$ cat src/rtl/stream_vadd_multi.sv
// Multi-input stream vector add/subtract kernel with an ap_ctrl_hs handshake.
// It closes every run with a single EOT element and flags EOT count mismatches.
module stream_vadd_multi #(
  parameter int NUM_IN     = 2,
  parameter int DATA_WIDTH = 32,
  parameter bit SATURATE   = 1'b0
) (
  input  logic                             ap_clk,
  input  logic                             ap_rst,
  input  logic                             ap_start,
  output logic                             ap_done,
  output logic                             ap_idle,
  output logic                             ap_ready,
  input  logic [63:0]                      n,
  input  logic                             mode,
  input  logic [NUM_IN*(DATA_WIDTH+1)-1:0] in_dout,
  input  logic [NUM_IN-1:0]                in_empty_n,
  output logic [NUM_IN-1:0]                in_read,
  output logic [DATA_WIDTH:0]              out_din,
  input  logic                             out_full_n,
  output logic                             out_write,
  output logic                             err_eot
);

  localparam int EW    = DATA_WIDTH + 1;
  localparam int ACC_W = DATA_WIDTH + $clog2(NUM_IN) + 1;
  localparam logic signed [ACC_W-1:0] SAT_MAX =
    {{(ACC_W-DATA_WIDTH+1){1'b0}}, {(DATA_WIDTH-1){1'b1}}};
  localparam logic signed [ACC_W-1:0] SAT_MIN =
    {{(ACC_W-DATA_WIDTH+1){1'b1}}, {(DATA_WIDTH-1){1'b0}}};

  typedef enum logic [2:0] {
    S_IDLE     = 3'd0,
    S_RUN      = 3'd1,
    S_FLUSH    = 3'd2,
    S_SEND_EOT = 3'd3,
    S_WAIT_EOT = 3'd4,
    S_DONE     = 3'd5
  } state_t;

  function automatic logic signed [ACC_W-1:0] sext(input logic [DATA_WIDTH-1:0] v);
    return {{(ACC_W-DATA_WIDTH){v[DATA_WIDTH-1]}}, v};
  endfunction

  function automatic logic [DATA_WIDTH-1:0] fit_result(input logic signed [ACC_W-1:0] acc);
    logic signed [ACC_W-1:0] clamped;
    if (SATURATE && (acc > SAT_MAX)) begin
      clamped = SAT_MAX;
    end else if (SATURATE && (acc < SAT_MIN)) begin
      clamped = SAT_MIN;
    end else begin
      clamped = acc;
    end
    return clamped[DATA_WIDTH-1:0];
  endfunction

  state_t                  r_state;
  state_t                  w_state_nxt;
  logic [63:0]             r_n;
  logic [63:0]             r_count;
  logic                    r_mode;
  logic                    r_err;
  logic                    r_out_valid;
  logic [DATA_WIDTH:0]     r_out_data;

  logic [DATA_WIDTH-1:0]   w_data [NUM_IN];
  logic [NUM_IN-1:0]       w_eot;
  logic signed [ACC_W-1:0] w_acc;
  logic                    w_all_valid;
  logic                    w_head_eot;
  logic                    w_out_free;
  logic                    w_start_acc;
  logic                    w_fire;
  logic                    w_load_eot;
  logic                    w_err_set;

  for (genvar g = 0; g < NUM_IN; g++) begin : g_unpack
    assign w_data[g] = in_dout[g*EW +: DATA_WIDTH];
    assign w_eot[g]  = in_dout[g*EW + DATA_WIDTH];
  end

  assign w_all_valid = &in_empty_n;
  assign w_head_eot  = |(in_empty_n & w_eot);
  assign w_out_free  = ~r_out_valid | out_full_n;

  assign out_write = r_out_valid & out_full_n;
  assign out_din   = r_out_data;
  assign err_eot   = r_err;
  assign ap_idle   = (r_state == S_IDLE);
  assign ap_done   = (r_state == S_DONE);
  assign ap_ready  = (r_state == S_DONE);

  // Element-wise accumulation over all heads in the widened signed domain.
  always_comb begin
    w_acc = sext(w_data[0]);
    for (int k = 1; k < NUM_IN; k++) begin
      if (r_mode) begin
        w_acc = w_acc - sext(w_data[k]);
      end else begin
        w_acc = w_acc + sext(w_data[k]);
      end
    end
  end

  // Next-state and per-cycle control decode.
  always_comb begin
    w_state_nxt = r_state;
    in_read     = {NUM_IN{1'b0}};
    w_start_acc = 1'b0;
    w_fire      = 1'b0;
    w_load_eot  = 1'b0;
    w_err_set   = 1'b0;
    case (r_state)
      S_IDLE: begin
        if (ap_start) begin
          w_start_acc = 1'b1;
          w_state_nxt = (n == 64'd0) ? S_FLUSH : S_RUN;
        end else begin
          w_state_nxt = S_IDLE;
        end
      end
      S_RUN: begin
        // A close token before the count is met is a short stream.
        if (w_head_eot) begin
          w_err_set   = 1'b1;
          w_state_nxt = S_FLUSH;
        end else if (w_all_valid && w_out_free) begin
          w_fire      = 1'b1;
          in_read     = {NUM_IN{1'b1}};
          w_state_nxt = ((r_count + 64'd1) == r_n) ? S_FLUSH : S_RUN;
        end else begin
          w_state_nxt = S_RUN;
        end
      end
      S_FLUSH: begin
        if (w_all_valid && (&w_eot)) begin
          in_read     = {NUM_IN{1'b1}};
          w_state_nxt = S_SEND_EOT;
        end else begin
          in_read     = in_empty_n & ~w_eot;
          w_err_set   = |(in_empty_n & ~w_eot);
          w_state_nxt = S_FLUSH;
        end
      end
      S_SEND_EOT: begin
        if (w_out_free) begin
          w_load_eot  = 1'b1;
          w_state_nxt = S_WAIT_EOT;
        end else begin
          w_state_nxt = S_SEND_EOT;
        end
      end
      S_WAIT_EOT: begin
        if (out_write) begin
          w_state_nxt = S_DONE;
        end else begin
          w_state_nxt = S_WAIT_EOT;
        end
      end
      S_DONE: begin
        w_state_nxt = S_IDLE;
      end
      default: begin
        w_state_nxt = S_IDLE;
      end
    endcase
  end

  // State, run parameters, element count and sticky EOT error.
  always_ff @(posedge ap_clk or posedge ap_rst) begin
    if (ap_rst) begin
      r_state <= S_IDLE;
      r_n     <= 64'd0;
      r_mode  <= 1'b0;
      r_count <= 64'd0;
      r_err   <= 1'b0;
    end else begin
      r_state <= w_state_nxt;
      if (w_start_acc) begin
        r_n     <= n;
        r_mode  <= mode;
        r_count <= 64'd0;
        r_err   <= 1'b0;
      end else begin
        if (w_fire) begin
          r_count <= r_count + 64'd1;
        end
        if (w_err_set) begin
          r_err <= 1'b1;
        end
      end
    end
  end

  // Single-entry output register; a load wins over a same-cycle drain.
  always_ff @(posedge ap_clk or posedge ap_rst) begin
    if (ap_rst) begin
      r_out_valid <= 1'b0;
      r_out_data  <= '0;
    end else if (w_fire) begin
      r_out_valid <= 1'b1;
      r_out_data  <= {1'b0, fit_result(w_acc)};
    end else if (w_load_eot) begin
      r_out_valid <= 1'b1;
      r_out_data  <= {1'b1, {DATA_WIDTH{1'b0}}};
    end else if (out_write) begin
      r_out_valid <= 1'b0;
    end
  end

endmodule

$ cat config.mk
export PLATFORM = ihp-sg13g2
export DESIGN_NAME = stream_vadd_multi
export DESIGN_NICKNAME = d
export VERILOG_FILES = /design/src/rtl/stream_vadd_multi.sv
export SDC_FILE = /design/constraint.sdc
export NUM_CORES = 1
export LEC_CHECK = 0
export ABC_AREA = 1
export BUFFER_PORTS_ARGS = -buffer_cell sg13g2_buf_2
export CORE_ASPECT_RATIO = 0.7
export CORE_MARGIN = 17
export CORE_UTILIZATION = 40
export CTS_CLUSTER_SIZE = 8
export DETAILED_ROUTE_END_ITERATION = 7
export PLACE_DENSITY_LB_ADDON = 0.05
export SYNTH_ARGS = -nofsm -noshare
export SYNTH_HDL_FRONTEND = slang
export SYNTH_SLANG_ARGS = --single-unit
$ cat constraint.sdc
create_clock -name ap_clk -period 4.8 [get_ports ap_clk]
set_input_delay 0.96 -clock ap_clk [delete_from_list [all_inputs] [get_ports ap_clk]]
set_output_delay 0.96 -clock ap_clk [all_outputs]
set_load 0.1 [all_outputs]
**Word level (Yosys, flattened, before mapping)**

Index checks and enable logic that the tools add are counted.

- Register bits: 167
- Latch bits: 0
- Bits in writable memories: 0
- ROM bits: 0
- Input port bits: 137
- Output and inout bits: 40
- Logic and storage cells: 67
- Memories: 0

- $add $sub $neg: 3
- $mul: 0
- Div/mod/pow operators: 0
- Magnitude comparators: 0
- Equal/unequal tests: 6
- Shift-type cells: 0
- Muxes and demuxes: 33
- Bitwise gates (word level): 6
- Reduce and logical (&&, ||, !) cells: 12

Operators with widths:

| operator | count |
|---|---|
| $mux W64 | 2 |
| $mux W33 | 2 |
| $add A64 B1 Y64 const B | 1 |
| $eq A64 B64 Y1 | 1 |
| $logic_not A64 Y1 | 1 |
| $add A32 B32 Y32 | 1 |
| $mux W32 | 1 |
| $sub A32 B32 Y32 | 1 |
| $mux W1 | 16 |
| $mux W2 | 8 |
| $pmux W3 S5 | 1 |
| $eq A3 B2 Y1 const B | 2 |
| $eq A3 B3 Y1 const B | 2 |
| $reduce_bool A2 Y1 | 3 |
| $and A2 B2 Y2 | 2 |
| $pmux W2 S2 | 1 |
| $reduce_and A2 Y1 | 2 |
| $reduce_or A2 Y1 | 2 |
| $eq A3 B1 Y1 const B | 1 |
| $logic_not A3 Y1 | 1 |
| $mux W3 | 1 |
| $reduce_bool A3 Y1 | 1 |
| $logic_and A1 B1 Y1 | 2 |
| $not A2 Y2 | 1 |
| other kinds (4) | 4 |

**Depth between registers and ports, before layout**

Gate-level depths: netlist of run 1.

- Depth after elaboration: 8
- Depth in mapped cells: 44
- Gate-level depth less buffers: 44

**Least setup slack after synthesis of run 1**

Ideal clock, no wire load.

- Kind: reg2reg
- Start: register r_count[0]
- End: register r_state[1]
- Library setup time: 0.118 ns
- Data arrival time: 4.628 ns
- Data required time: 4.682 ns
- Setup slack: 0.054 ns
- Cell stages (with the launch flop): 38
- Buffers on the path: 3
- Period minus slack after synthesis: 4.746 ns
- Cells stage by stage: dfrbpq_1 -> buf_8 -> nand2_2 -> nor3_2 -> nand4_1 -> nor3_2 -> nand4_1 -> buf_4 -> nor3_2 -> nand4_1 -> nor3_2 -> nand4_1 -> nor3_2 -> nand4_1 -> nor3_2 -> nand4_1 -> nor3_2 -> nand4_1 -> [... 2 more ...] -> nor3_2 -> nand4_1 -> nor3_2 -> nand4_1 -> nor3_2 -> nand4_1 -> buf_4 -> nor3_2 -> nand3_1 -> nand2b_1 -> nand2_2 -> nand2_2 -> nand2_2 -> nor2_2 -> nand2_2 -> nand2_1 -> nand2_1 -> nand2_1

- Word-level cells in the longest chain between the ends: 6

Ends and longest elaborated chain:

| element | RTL line | RTL |
|---|---|---|
| start, declared | 60 | `logic [63:0] r_count;` |
| start signal, assigned | 186 | `r_count <= r_count + 64'd1;` |
| $add A64 B1 Y64 | 130 | `w_state_nxt = ((r_count + 64'd1) == r_n) ? S_FLUSH : S_RUN;` |
| $eq A64 B64 Y1 | 130 |  |
| $mux W2 | 130 |  |
| $mux W2 | 127 | `end else if (w_all_valid && w_out_free) begin` |
| $mux W2 | 124 | `if (w_head_eot) begin` |
| $pmux W3 S5 | 113 | `case (r_state)` |
| named net w_state_nxt[1] | 58 | `state_t w_state_nxt;` |
| end signal, assigned | 178 | `r_state <= w_state_nxt;` |
| end, declared | 57 | `state_t r_state;` |

The timed path passes the listed nets, and every way through them passes these cells.
A chain may end at the register's enable or synchronous reset.

**Worst setup path after layout of run 1**

- Start: register r_count[1]
- End: register r_state[1]

The elaborated chain is that of the path after synthesis.

==> results of run 1 <==
-- worst paths after layout --
path / from / slack, ns / to
worst max-delay path: r_count[1]$_DFFE_PP0P_ / 0.03 / r_state[1]$_DFF_PP0_
worst min-delay path: out_din[29]$_DFFE_PP0P_ / 0.29 / out_din[29]$_DFFE_PP0P_
worst max register to register: r_count[1]$_DFFE_PP0P_ / 0.03 / r_state[1]$_DFF_PP0_
worst min register to register: out_din[29]$_DFFE_PP0P_ / 0.29 / out_din[29]$_DFFE_PP0P_
max in group asynchronous: ap_rst / 2.82 / r_n[17]$_DFFE_PP0P_
min in group asynchronous: ap_rst / 0.87 / r_n[50]$_DFFE_PP0P_
-- layout make-up --
type,count,share of cell area (%)
Clock inverter,7,0.172
Inverter,149,3.67
Clock buffer,49,6.79
Timing Repair Buffer,310,11.6
Sequential cell,167,37.0
Multi-Input combinational cell,936,40.8
-- placed cells by master, fill, tap and decap left out, drive strengths merged --
master	synthesis	final
nand3b	7	7
nor2	75	75
nand3	67	67
nand4	25	25
a221oi	1	1
xor2	42	42
mux2	29	29
nand2b	41	41
or3	1	1
nor4	12	12
dfrbpq	167	167
a21oi	31	31
nand2	308	308
or2	10	10
inv	149	156
and2	9	9
nor3	34	34
buf	41	359
a21o	2	2
nor2b	10	10
xnor2	80	80
o21ai	152	152
-- power by group through the flow --
stage | Combinational [mW] | Clock, mW | Sequential [mW]
6_report | 1.70 | 1.46 | 2.60
5_1_grt | 1.88 | 1.54 | 2.64
4_1_cts | 1.69 | 1.48 | 2.61
3_5_place_dp | 1.68 | 0 | 2.62
3_3_place_gp | 1.68 | 0 | 2.62
2_1_floorplan | 0.965 | 0 | 2.93
-- kinds of logic after synthesis --
group	share of synthesized area, %
AOI/OAI and AO/OA	9.31
xor gates and xnor gates	9.69
buffers and inverters	6.24
DFF	44.8
muxes	2.88
and+or+nand+nor	27.1
-- stage by stage --
step,cell area [um^2],setup slack [ns],setup TNS (ns),instances
6_report,22100,0.0252,0,1618
5_1_grt,22100,-0.599,-2.36,1618
4_1_cts,21800,0.0208,0,1588
3_5_place_dp,20300,-0.146,-0.463,1532
3_3_place_gp,20300,-0.0673,-0.157,1532
2_1_floorplan,18300,0.0541,0,1293
-- metal layers --
layer	routed length, um	vias up	global-route usage, %
Metal2	19900	3901	19.1
Metal1	-	4939	-
Metal5	0	-	0
Metal4	413	0	0
Metal3	18000	56	14.4
-- flip-flops by register name, indices dropped and copies added (netlist names) --
name,count
r_state,3
r_n,64
err_eot,1
r_count,64
out_din,33
r_out_valid,1
r_mode,1
-- worst reg2reg max path, delay by kind of cell, from the launching register on --
family                 cells  stage delay, ns
AND/OR/NAND/NOR           34            4.23
buffers and inverters      2            0.24
flip-flops                 1            0.18
-- timing repair --
| item | 4_1_cts | 5_1_grt |
|---|---|---|
| resized for setup | 0 | 19 |
| setup endpoints to repair | 0 | 13 |
| hold buffers | 0 | 0 |
| setup buffers | 0 | 30 |
==> results.cfg, run 1 <==
[outcome]
status = finished with violations
violations = fanout limit

[route]
wl_mm = 38.2
first_iter_violations = 307
wl_per_cell_um = 23.6
drc_errors = 0
num_vias = 8896
first_pass_iters = 4
via_per_inst = 5.50
ant_nets = 0

[synth]
yosys_warnings = 1
yosysSeqAreaShare_pct = 44.8
syn_area_um2 = 18300
yosys.area.top_type = dfrbpq_1
synth_common_cells = 303 x nand2_1, 167 x dfrbpq_1, 152 x o21ai_1
synth_area_per_cell_um2 = 14.1
synthFlopType = dfrbpq_1
synth_most_common_cell = nand2_1
netlist.area_leader.share_pct = 44.8
syn-instance-count = 1293
synth_seq_cells = 167
syn_nets = 1430
synth.area.top_cells = dfrbpq_1 45%, nand2_1 12%, o21ai_1 7.5%
yosys.cell_types.count = 27

[worst_setup_path]
cp.arrival_ns = 5.03
path_common_cell = nor3_2
critPathMaxStageDelay_ns = 0.22
crit_type = reg2reg
cp.buffers_inverters = 2
crit_path_max_fanout = 4
critPathTopFamily = simple AND/OR/NAND/NOR gates
cp_slowest_cell = nand4_1
cp.required_ns = 5.05
reg2regPathDepth = 36
crit_cells = 36
start_kind = register
endpoint_kind = register

[sta]
rsz0062_at_grt = true
final.period_utilization_pct = 99.5
finalSetupViolations = 0
relSlewSlack_pct = 85.4
fin_skew_ns = 0.00791
worstMarginPinSlew_ns = 0.367
finalMaxSlewViolations = 0
drv_fanout = 1
fin_crit_ns = 4.77
hold_slack_ns = 0.286
hold_viol_final = 0
fmax_mhz = 209

[hold_path]
hold_path_class = reg2reg
min_path_cells = 2

[global_route]
grt_max_degree = 17
grtUsageTotal_pct = 8.25
first_global_vias = 9547
antenna_found_initial = 0
grt_pass1_wl_mm = 60.4
grt_overflow_total = 0

[power_and_ir_drop]
swShare_pct = 30.1
p_per_area_nw_per_um2 = 260
internal-power_mw = 4.02
p_clk_share_pct = 25.4
vdd.ir_drop.worst_mv = 4.24
power_leakage_nw = 1490
combPwrFrac_pct = 29.5
p_switching_mw = 1.73
pwr-share-seq_pct = 45.1
power_mw = 5.76

[place]
numPortBuffers = 176
dp_hpwl_mm = 31.0
gp_congestion = 0.534

[cts]
cts_buffers = 49
clock_path_buffers = 3
cts.sinks = 167
clk_pin_slew_ns = 0.03
cts_tree = built
cts-htree-levels = 5
cts-root-buf = buf_8
clock_latency_ns = 0.38

[flow_run]
max-cap-violations = 0

[layout]
multiInputGateArea_um2 = 9020
ff_latch_area_um2 = 8180
finalNetCount = 1750
area.growth.synth_to_final_pct = 21.2
final_core_util_pct = 50.0
final.fill_count = 2685
diodes = 0
drive_above_1_share_pct = 16.4

[floorplan]
core_area_um2 = 44300
start_util_pct = 41.2
die_w_um = 289
num_io_pins = 177
die_y_um = 213
row_count = 46
dieArea_um2 = 61600
num_tap_cells = 0
(Power assumes the default switching activity.)
==> run 2, diff against run 1 <==
--- a/config.mk
+++ b/config.mk
@@ -13,6 +13,7 @@
 export CTS_CLUSTER_SIZE = 8
 export DETAILED_ROUTE_END_ITERATION = 7
 export PLACE_DENSITY_LB_ADDON = 0.05
+export SETUP_SLACK_MARGIN = 0.4
 export SYNTH_ARGS = -nofsm -noshare
 export SYNTH_HDL_FRONTEND = slang
 export SYNTH_SLANG_ARGS = --single-unit
==> run 2 against run 1 <==
Net effect:
- the flow still finishes with violations (fanout limit)
- design area rose by 4.3%
- highest routed layer unchanged
- global-route usage rose by 0.19 points
- sequential power barely moved
- critical endpoint is now out_din[1]$_DFFE_PP0P_
- clock skew fell by 0.0020 ns
- sequential cell count did not move
- utilization rose by 2.1 points
- routed wire length rose by 6.6%
- non-clock buffer count rose by 99
- critical path depth rose by 21
- largest cell class unchanged
- clock power barely moved
- largest power group unchanged
- power rose by 2.9%
- first-iteration DRC count rose by 17%
==> results.cfg, run 2 (synthesized netlist as in run 1, its figures left out) <==
[outcome]
status = finished with violations
violations = fanout limit

[sta]
relSlewSlack_pct = 83.9
finalMaxSlewViolations = 0
fin_crit_ns = 4.75
hold_viol_final = 0
finalSetupViolations = 0
fmax_mhz = 210
worstMarginPinSlew_ns = 0.403
rsz0062_at_grt = true
final.period_utilization_pct = 99.0
fin_skew_ns = 0.00589
tns_ns = 0
drv_fanout = 1

[floorplan]
start_util_pct = 41.2
row_count = 46
die_w_um = 289
num_tap_cells = 0
num_io_pins = 177
dieArea_um2 = 61600
die_y_um = 213
core_area_um2 = 44300

[route]
first_iter_violations = 359
wl_metal4_um = 725
wl_metal2_mm = 21.2
wl_mm = 40.8
drc_errors = 0
first_pass_iters = 5
via_per_inst = 5.54
ant_nets = 0
wl_per_cell_um = 23.7
wl_metal3_mm = 18.8
num_vias = 9520

[worst_setup_path]
endpoint_kind = register
path_common_cell = buf_1
cp.arrival_ns = 4.99
cp_slowest_cell = nand3_1
critPathMaxStageDelay_ns = 0.14
crit_path_max_fanout = 4
start_kind = input pin
cp.required_ns = 5.04
crit_type = in2reg

[global_route]
grt_pass1_wl_mm = 61.8
use_metal3_pct = 14.6
grtUsagemetal4_pct = 0
grt_overflow_total = 0
grt_max_degree = 17
grtUsageTotal_pct = 8.45
first_global_vias = 9751
use_metal2_pct = 19.7
antenna_found_initial = 0
busiest_layer = Metal2

[power_and_ir_drop]
swShare_pct = 30.6
vdd.ir_drop.worst_mv = 5.18
combPwrFrac_pct = 31.5
pwr-share-seq_pct = 43.8
p_switching_mw = 1.81
internal-power_mw = 4.11
p_per_area_nw_per_um2 = 257
p_clk_share_pct = 24.7
power_leakage_nw = 1440

[place]
gp_congestion = 0.530
dp.cells = 1540
numPortBuffers = 176
dp_hpwl_mm = 31.5

[layout]
diodes = 0
final_cell_mix = 288 x nand2_1, 221 x buf_1, 186 x buf_2
area.growth.synth_to_final_pct = 26.3
final.fill_count = 2646
multiInputGateArea_um2 = 9130
stdcell_count = 1717
final_common_cell = nand2_1
finalNetCount = 1849
ff_latch_area_um2 = 8190
drive_above_1_share_pct = 17.5

[cts]
cts.sinks = 167
clock_path_buffers = 3
holdBufCountCts = 0
cts-htree-levels = 5
clk_pin_slew_ns = 0.03
cts_buffers = 49
cts-root-buf = buf_8
cts_tree = built
clock_latency_ns = 0.37

[hold_path]
hold_path_class = reg2reg

[flow_run]
max-cap-violations = 0
## run 2: cell count changes in the layout (fill, tap and decap cells not counted), sizes merged
cell  previous run  this run
buf            359       458
## run 2: final timing paths
kind / start / endpoint / slack, ns / cells after the start
max reg2reg: r_count[1]$_DFFE_PP0P_ / r_state[1]$_DFF_PP0_ / 0.06 / 39
max in group asynchronous: ap_rst / r_n[54]$_DFFE_PP0P_ / 2.91 / 6
min: r_count[32]$_DFFE_PP0P_ / r_count[32]$_DFFE_PP0P_ / 0.29 / 2
min in group asynchronous: ap_rst / r_n[52]$_DFFE_PP0P_ / 0.83 / 2
max: in_dout[34] / out_din[1]$_DFFE_PP0P_ / 0.05 / 57
min reg2reg: r_count[32]$_DFFE_PP0P_ / r_count[32]$_DFFE_PP0P_ / 0.29 / 2
## run 2: metrics by stage
| step | total power [mW] | utilization [%] | area (um^2) | setup WS, ns | hold slack (ns) |
|---|---|---|---|---|---|
| 6_report | 5.93 | 52.1 | 23100 | 0.0489 | 0.287 |
| 5_1_grt | 6.22 | 52.1 | 23100 | -0.450 | 0.306 |
| 4_1_cts | 5.80 | 50.2 | 22200 | 0.0790 | 0.290 |
| 3_5_place_dp | 4.31 | 45.9 | 20400 | -0.109 | 0.281 |
| 3_3_place_gp | 4.30 | 45.9 | 20400 | -0.00809 | 0.279 |
| 2_1_floorplan | 3.89 | - | 18300 | 0.0541 | 0.268 |
## run 2: power groups by stage
stage / sequential [mW] / combinational (mW) / clock (mW)
finish: 2.60 / 1.86 / 1.46
detailed placement: 2.62 / 1.69 / 0
CTS: 2.61 / 1.71 / 1.48
floorplan: 2.93 / 0.965 / 0
global route: 2.63 / 2.05 / 1.55
global placement: 2.62 / 1.68 / 0
## run 2: critical path: cells and delay by family
family	cells	cell delay [ns]
buffers and inverters	50	3.36
AOI/OAI and AO/OA	4	0.27
and+or+nand+nor	2	0.22
xor gates and xnor gates	1	0.13
## run 2: what timing repair did
item,in CTS,in global routing
endpoints found under the setup margin,7,20
cloned,0,0
setup buffers,42,79
gates resized for setup,4,54
pin swaps,4,20
## run 2: metal layers
layer	vias up	share of wire, %
Metal5	-	0
Metal4	0	1.8
Metal3	112	46
Metal2	4270	52
Metal1	5138	-
## run 2: area by class of cell
class	count	area share [%]
sequential	167	35.5
timing repair buffer	409	14.7
clock inverter	7	0.165
clock buffer	49	6.52
inverter	149	3.62
multi-input combinational	936	39.6
==> run 3, diff against run 2 <==
--- a/config.mk
+++ b/config.mk
@@ -10,6 +10,7 @@
 export CORE_ASPECT_RATIO = 0.7
 export CORE_MARGIN = 17
 export CORE_UTILIZATION = 40
+export CTS_CLUSTER_DIAMETER = 150
 export CTS_CLUSTER_SIZE = 8
 export DETAILED_ROUTE_END_ITERATION = 7
 export PLACE_DENSITY_LB_ADDON = 0.05
==> constraint.sdc (replaced) <==
create_clock -name ap_clk -period 4.85 [get_ports ap_clk]
set_input_delay 0.97 -clock ap_clk [delete_from_list [all_inputs] [get_ports ap_clk]]
set_output_delay 0.97 -clock ap_clk [all_outputs]
set_load 0.1 [all_outputs]
==> run 3 against run 2 <==
Net effect:
- utilization down 0.52 points
- non-clock buffer count down 35
- global-route usage barely moved
- design area fell by 1.0%
- the flow still finishes with violations (fanout limit)
- highest routed layer is now Metal5
- via count is 2.0% lower
- critical path type is now reg2reg
==> results.cfg, run 3 (synthesized netlist as in run 1, its figures left out) <==
[layout]
final_common_cell = nand2_1
multiInputGateArea_um2 = 9130
finalNetCount = 1814
final_core_util_pct = 51.6
diodes = 0
final_cell_mix = 284 x nand2_1, 198 x buf_2, 174 x buf_1
drive_above_1_share_pct = 18.8
area.growth.synth_to_final_pct = 25.1
ff_latch_area_um2 = 8190
final.fill_count = 2651

[global_route]
grt_overflow_total = 0
grt_max_degree = 17
grtUsageTotal_pct = 8.44
antenna_found_initial = 0
grt_pass1_wl_mm = 61.6
first_global_vias = 9728

[cts]
holdBufCountCts = 0
cts_buffers = 49
clk_pin_slew_ns = 0.03
clock_latency_ns = 0.38
cts-root-buf = buf_8
clock_path_buffers = 3
cts.sinks = 167
cts_tree = built
cts-htree-levels = 5

[sta]
rsz0062_at_grt = true
fin_crit_ns = 4.71
hold_viol_final = 0
finalMaxSlewViolations = 0
drv_fanout = 1
final.period_utilization_pct = 97.2
worstMarginPinSlew_ns = 0.391
fin_skew_ns = 0.00716
finalSetupViolations = 0
relSlewSlack_pct = 84.4
fmax_mhz = 212

[floorplan]
dieArea_um2 = 61600
core_area_um2 = 44300
die_w_um = 289
num_tap_cells = 0
start_util_pct = 41.2
row_count = 46
die_y_um = 213
num_io_pins = 177

[worst_setup_path]
critPathMaxStageDelay_ns = 0.20
endpoint_kind = register
r2r_slack_ns = 0.14
cp_slowest_cell = nand4_1
cp.arrival_ns = 4.97
crit_path_max_fanout = 4
cp.required_ns = 5.10
start_kind = register
crit_type = reg2reg
path_common_cell = nor3_2

[route]
drc_errors = 0
wl_per_cell_um = 23.8
first_pass_iters = 4
top_layer_used = Metal5
via_per_inst = 5.55
ant_nets = 0
wl_metal3_mm = 18.7
wl_metal4_um = 378
wl_metal2_mm = 21.0
num_vias = 9330
wl_mm = 40.1
first_iter_violations = 413

[power_and_ir_drop]
power_leakage_nw = 1460
vdd.ir_drop.worst_mv = 10.6
pwr-share-seq_pct = 44.1
p_per_area_nw_per_um2 = 255
swShare_pct = 30.5
p_switching_mw = 1.78
combPwrFrac_pct = 31.2
p_clk_share_pct = 24.7
internal-power_mw = 4.06
power_mw = 5.84

[outcome]
status = finished with violations
violations = fanout limit

[hold_path]
hold_path_class = reg2reg

[place]
numPortBuffers = 176
dp_hpwl_mm = 31.5
gp_congestion = 0.527

[flow_run]
max-cap-violations = 0
[run 3: cell count changes in the layout (fill, tap and decap cells not counted), moves of 4 or more]
cell     delta
nand2_2     +4
buf_2      +12
buf_1      -47
nand2_1     -4
[run 3: area by class of cell]
type	count	share of cell area, %
sequential	167	35.8
clock inverter	7	0.167
timing repair buffer	374	13.8
multi-input combinational	936	40.0
clock buffer	49	6.58
inverter	149	3.68
[run 3: per-stage QoR]
step / TNS (ns) / cell area [um^2] / std cells / hold slack, ns / setup WS, ns
final: 0 / 22900 / 1682 / 0.289 / 0.137
after global routing: -1.29 / 22900 / 1682 / 0.313 / -0.414
after CTS: 0 / 22300 / 1650 / 0.292 / 0.179
after detailed placement: -0.0700 / 20300 / 1538 / 0.283 / -0.0700
after global placement: 0 / 20300 / 1538 / 0.278 / 0.0471
after floorplan: 0 / 18300 / 1293 / 0.268 / 0.104
[run 3: critical path, delay by kind of cell, from the launching register on]
family / cells / cell delay (ns)
simple gates: 34 / 3.72
buf+inv: 6 / 0.66
flops: 1 / 0.19
[run 3: what timing repair did]
action                                  in CTS  in global routing
pin swaps                                    4                 22
gates resized for setup                      7                 66
hold endpoints to repair                     0                  0
endpoints found under the setup margin       5                 17
setup buffers                               56                 32
[run 3: layer usage]
metal,vias to the layer above,global-route usage (%)
Metal4,4,0.0213
Metal5,-,0
Metal3,71,14.6
Metal2,4186,19.6
Metal1,5069,-
[run 3: power by group through the flow]
| stage | registers [mW] | clock network (mW) | logic [mW] |
|---|---|---|---|
| CTS | 2.58 | 1.46 | 1.73 |
| detailed placement | 2.59 | 0 | 1.66 |
| global route | 2.61 | 1.52 | 2.00 |
| finish | 2.57 | 1.44 | 1.82 |
| floorplan | 2.90 | 0 | 0.955 |
| global placement | 2.59 | 0 | 1.66 |
[run 3: path summary, 6_finish.rpt]
| path | startpoint | end | cells past startpoint |
|---|---|---|---|
| min in group asynchronous | ap_rst | r_n[47]$_DFFE_PP0P_ | 2 |
| worst min-delay path | out_din[18]$_DFFE_PP0P_ | out_din[18]$_DFFE_PP0P_ | 2 |
| worst min register to register | out_din[18]$_DFFE_PP0P_ | out_din[18]$_DFFE_PP0P_ | 2 |
| worst max-delay path | r_count[1]$_DFFE_PP0P_ | r_state[1]$_DFF_PP0_ | 40 |
| worst max register to register | r_count[1]$_DFFE_PP0P_ | r_state[1]$_DFF_PP0_ | 40 |
| max in group asynchronous | ap_rst | r_n[11]$_DFFE_PP0P_ | 7 |
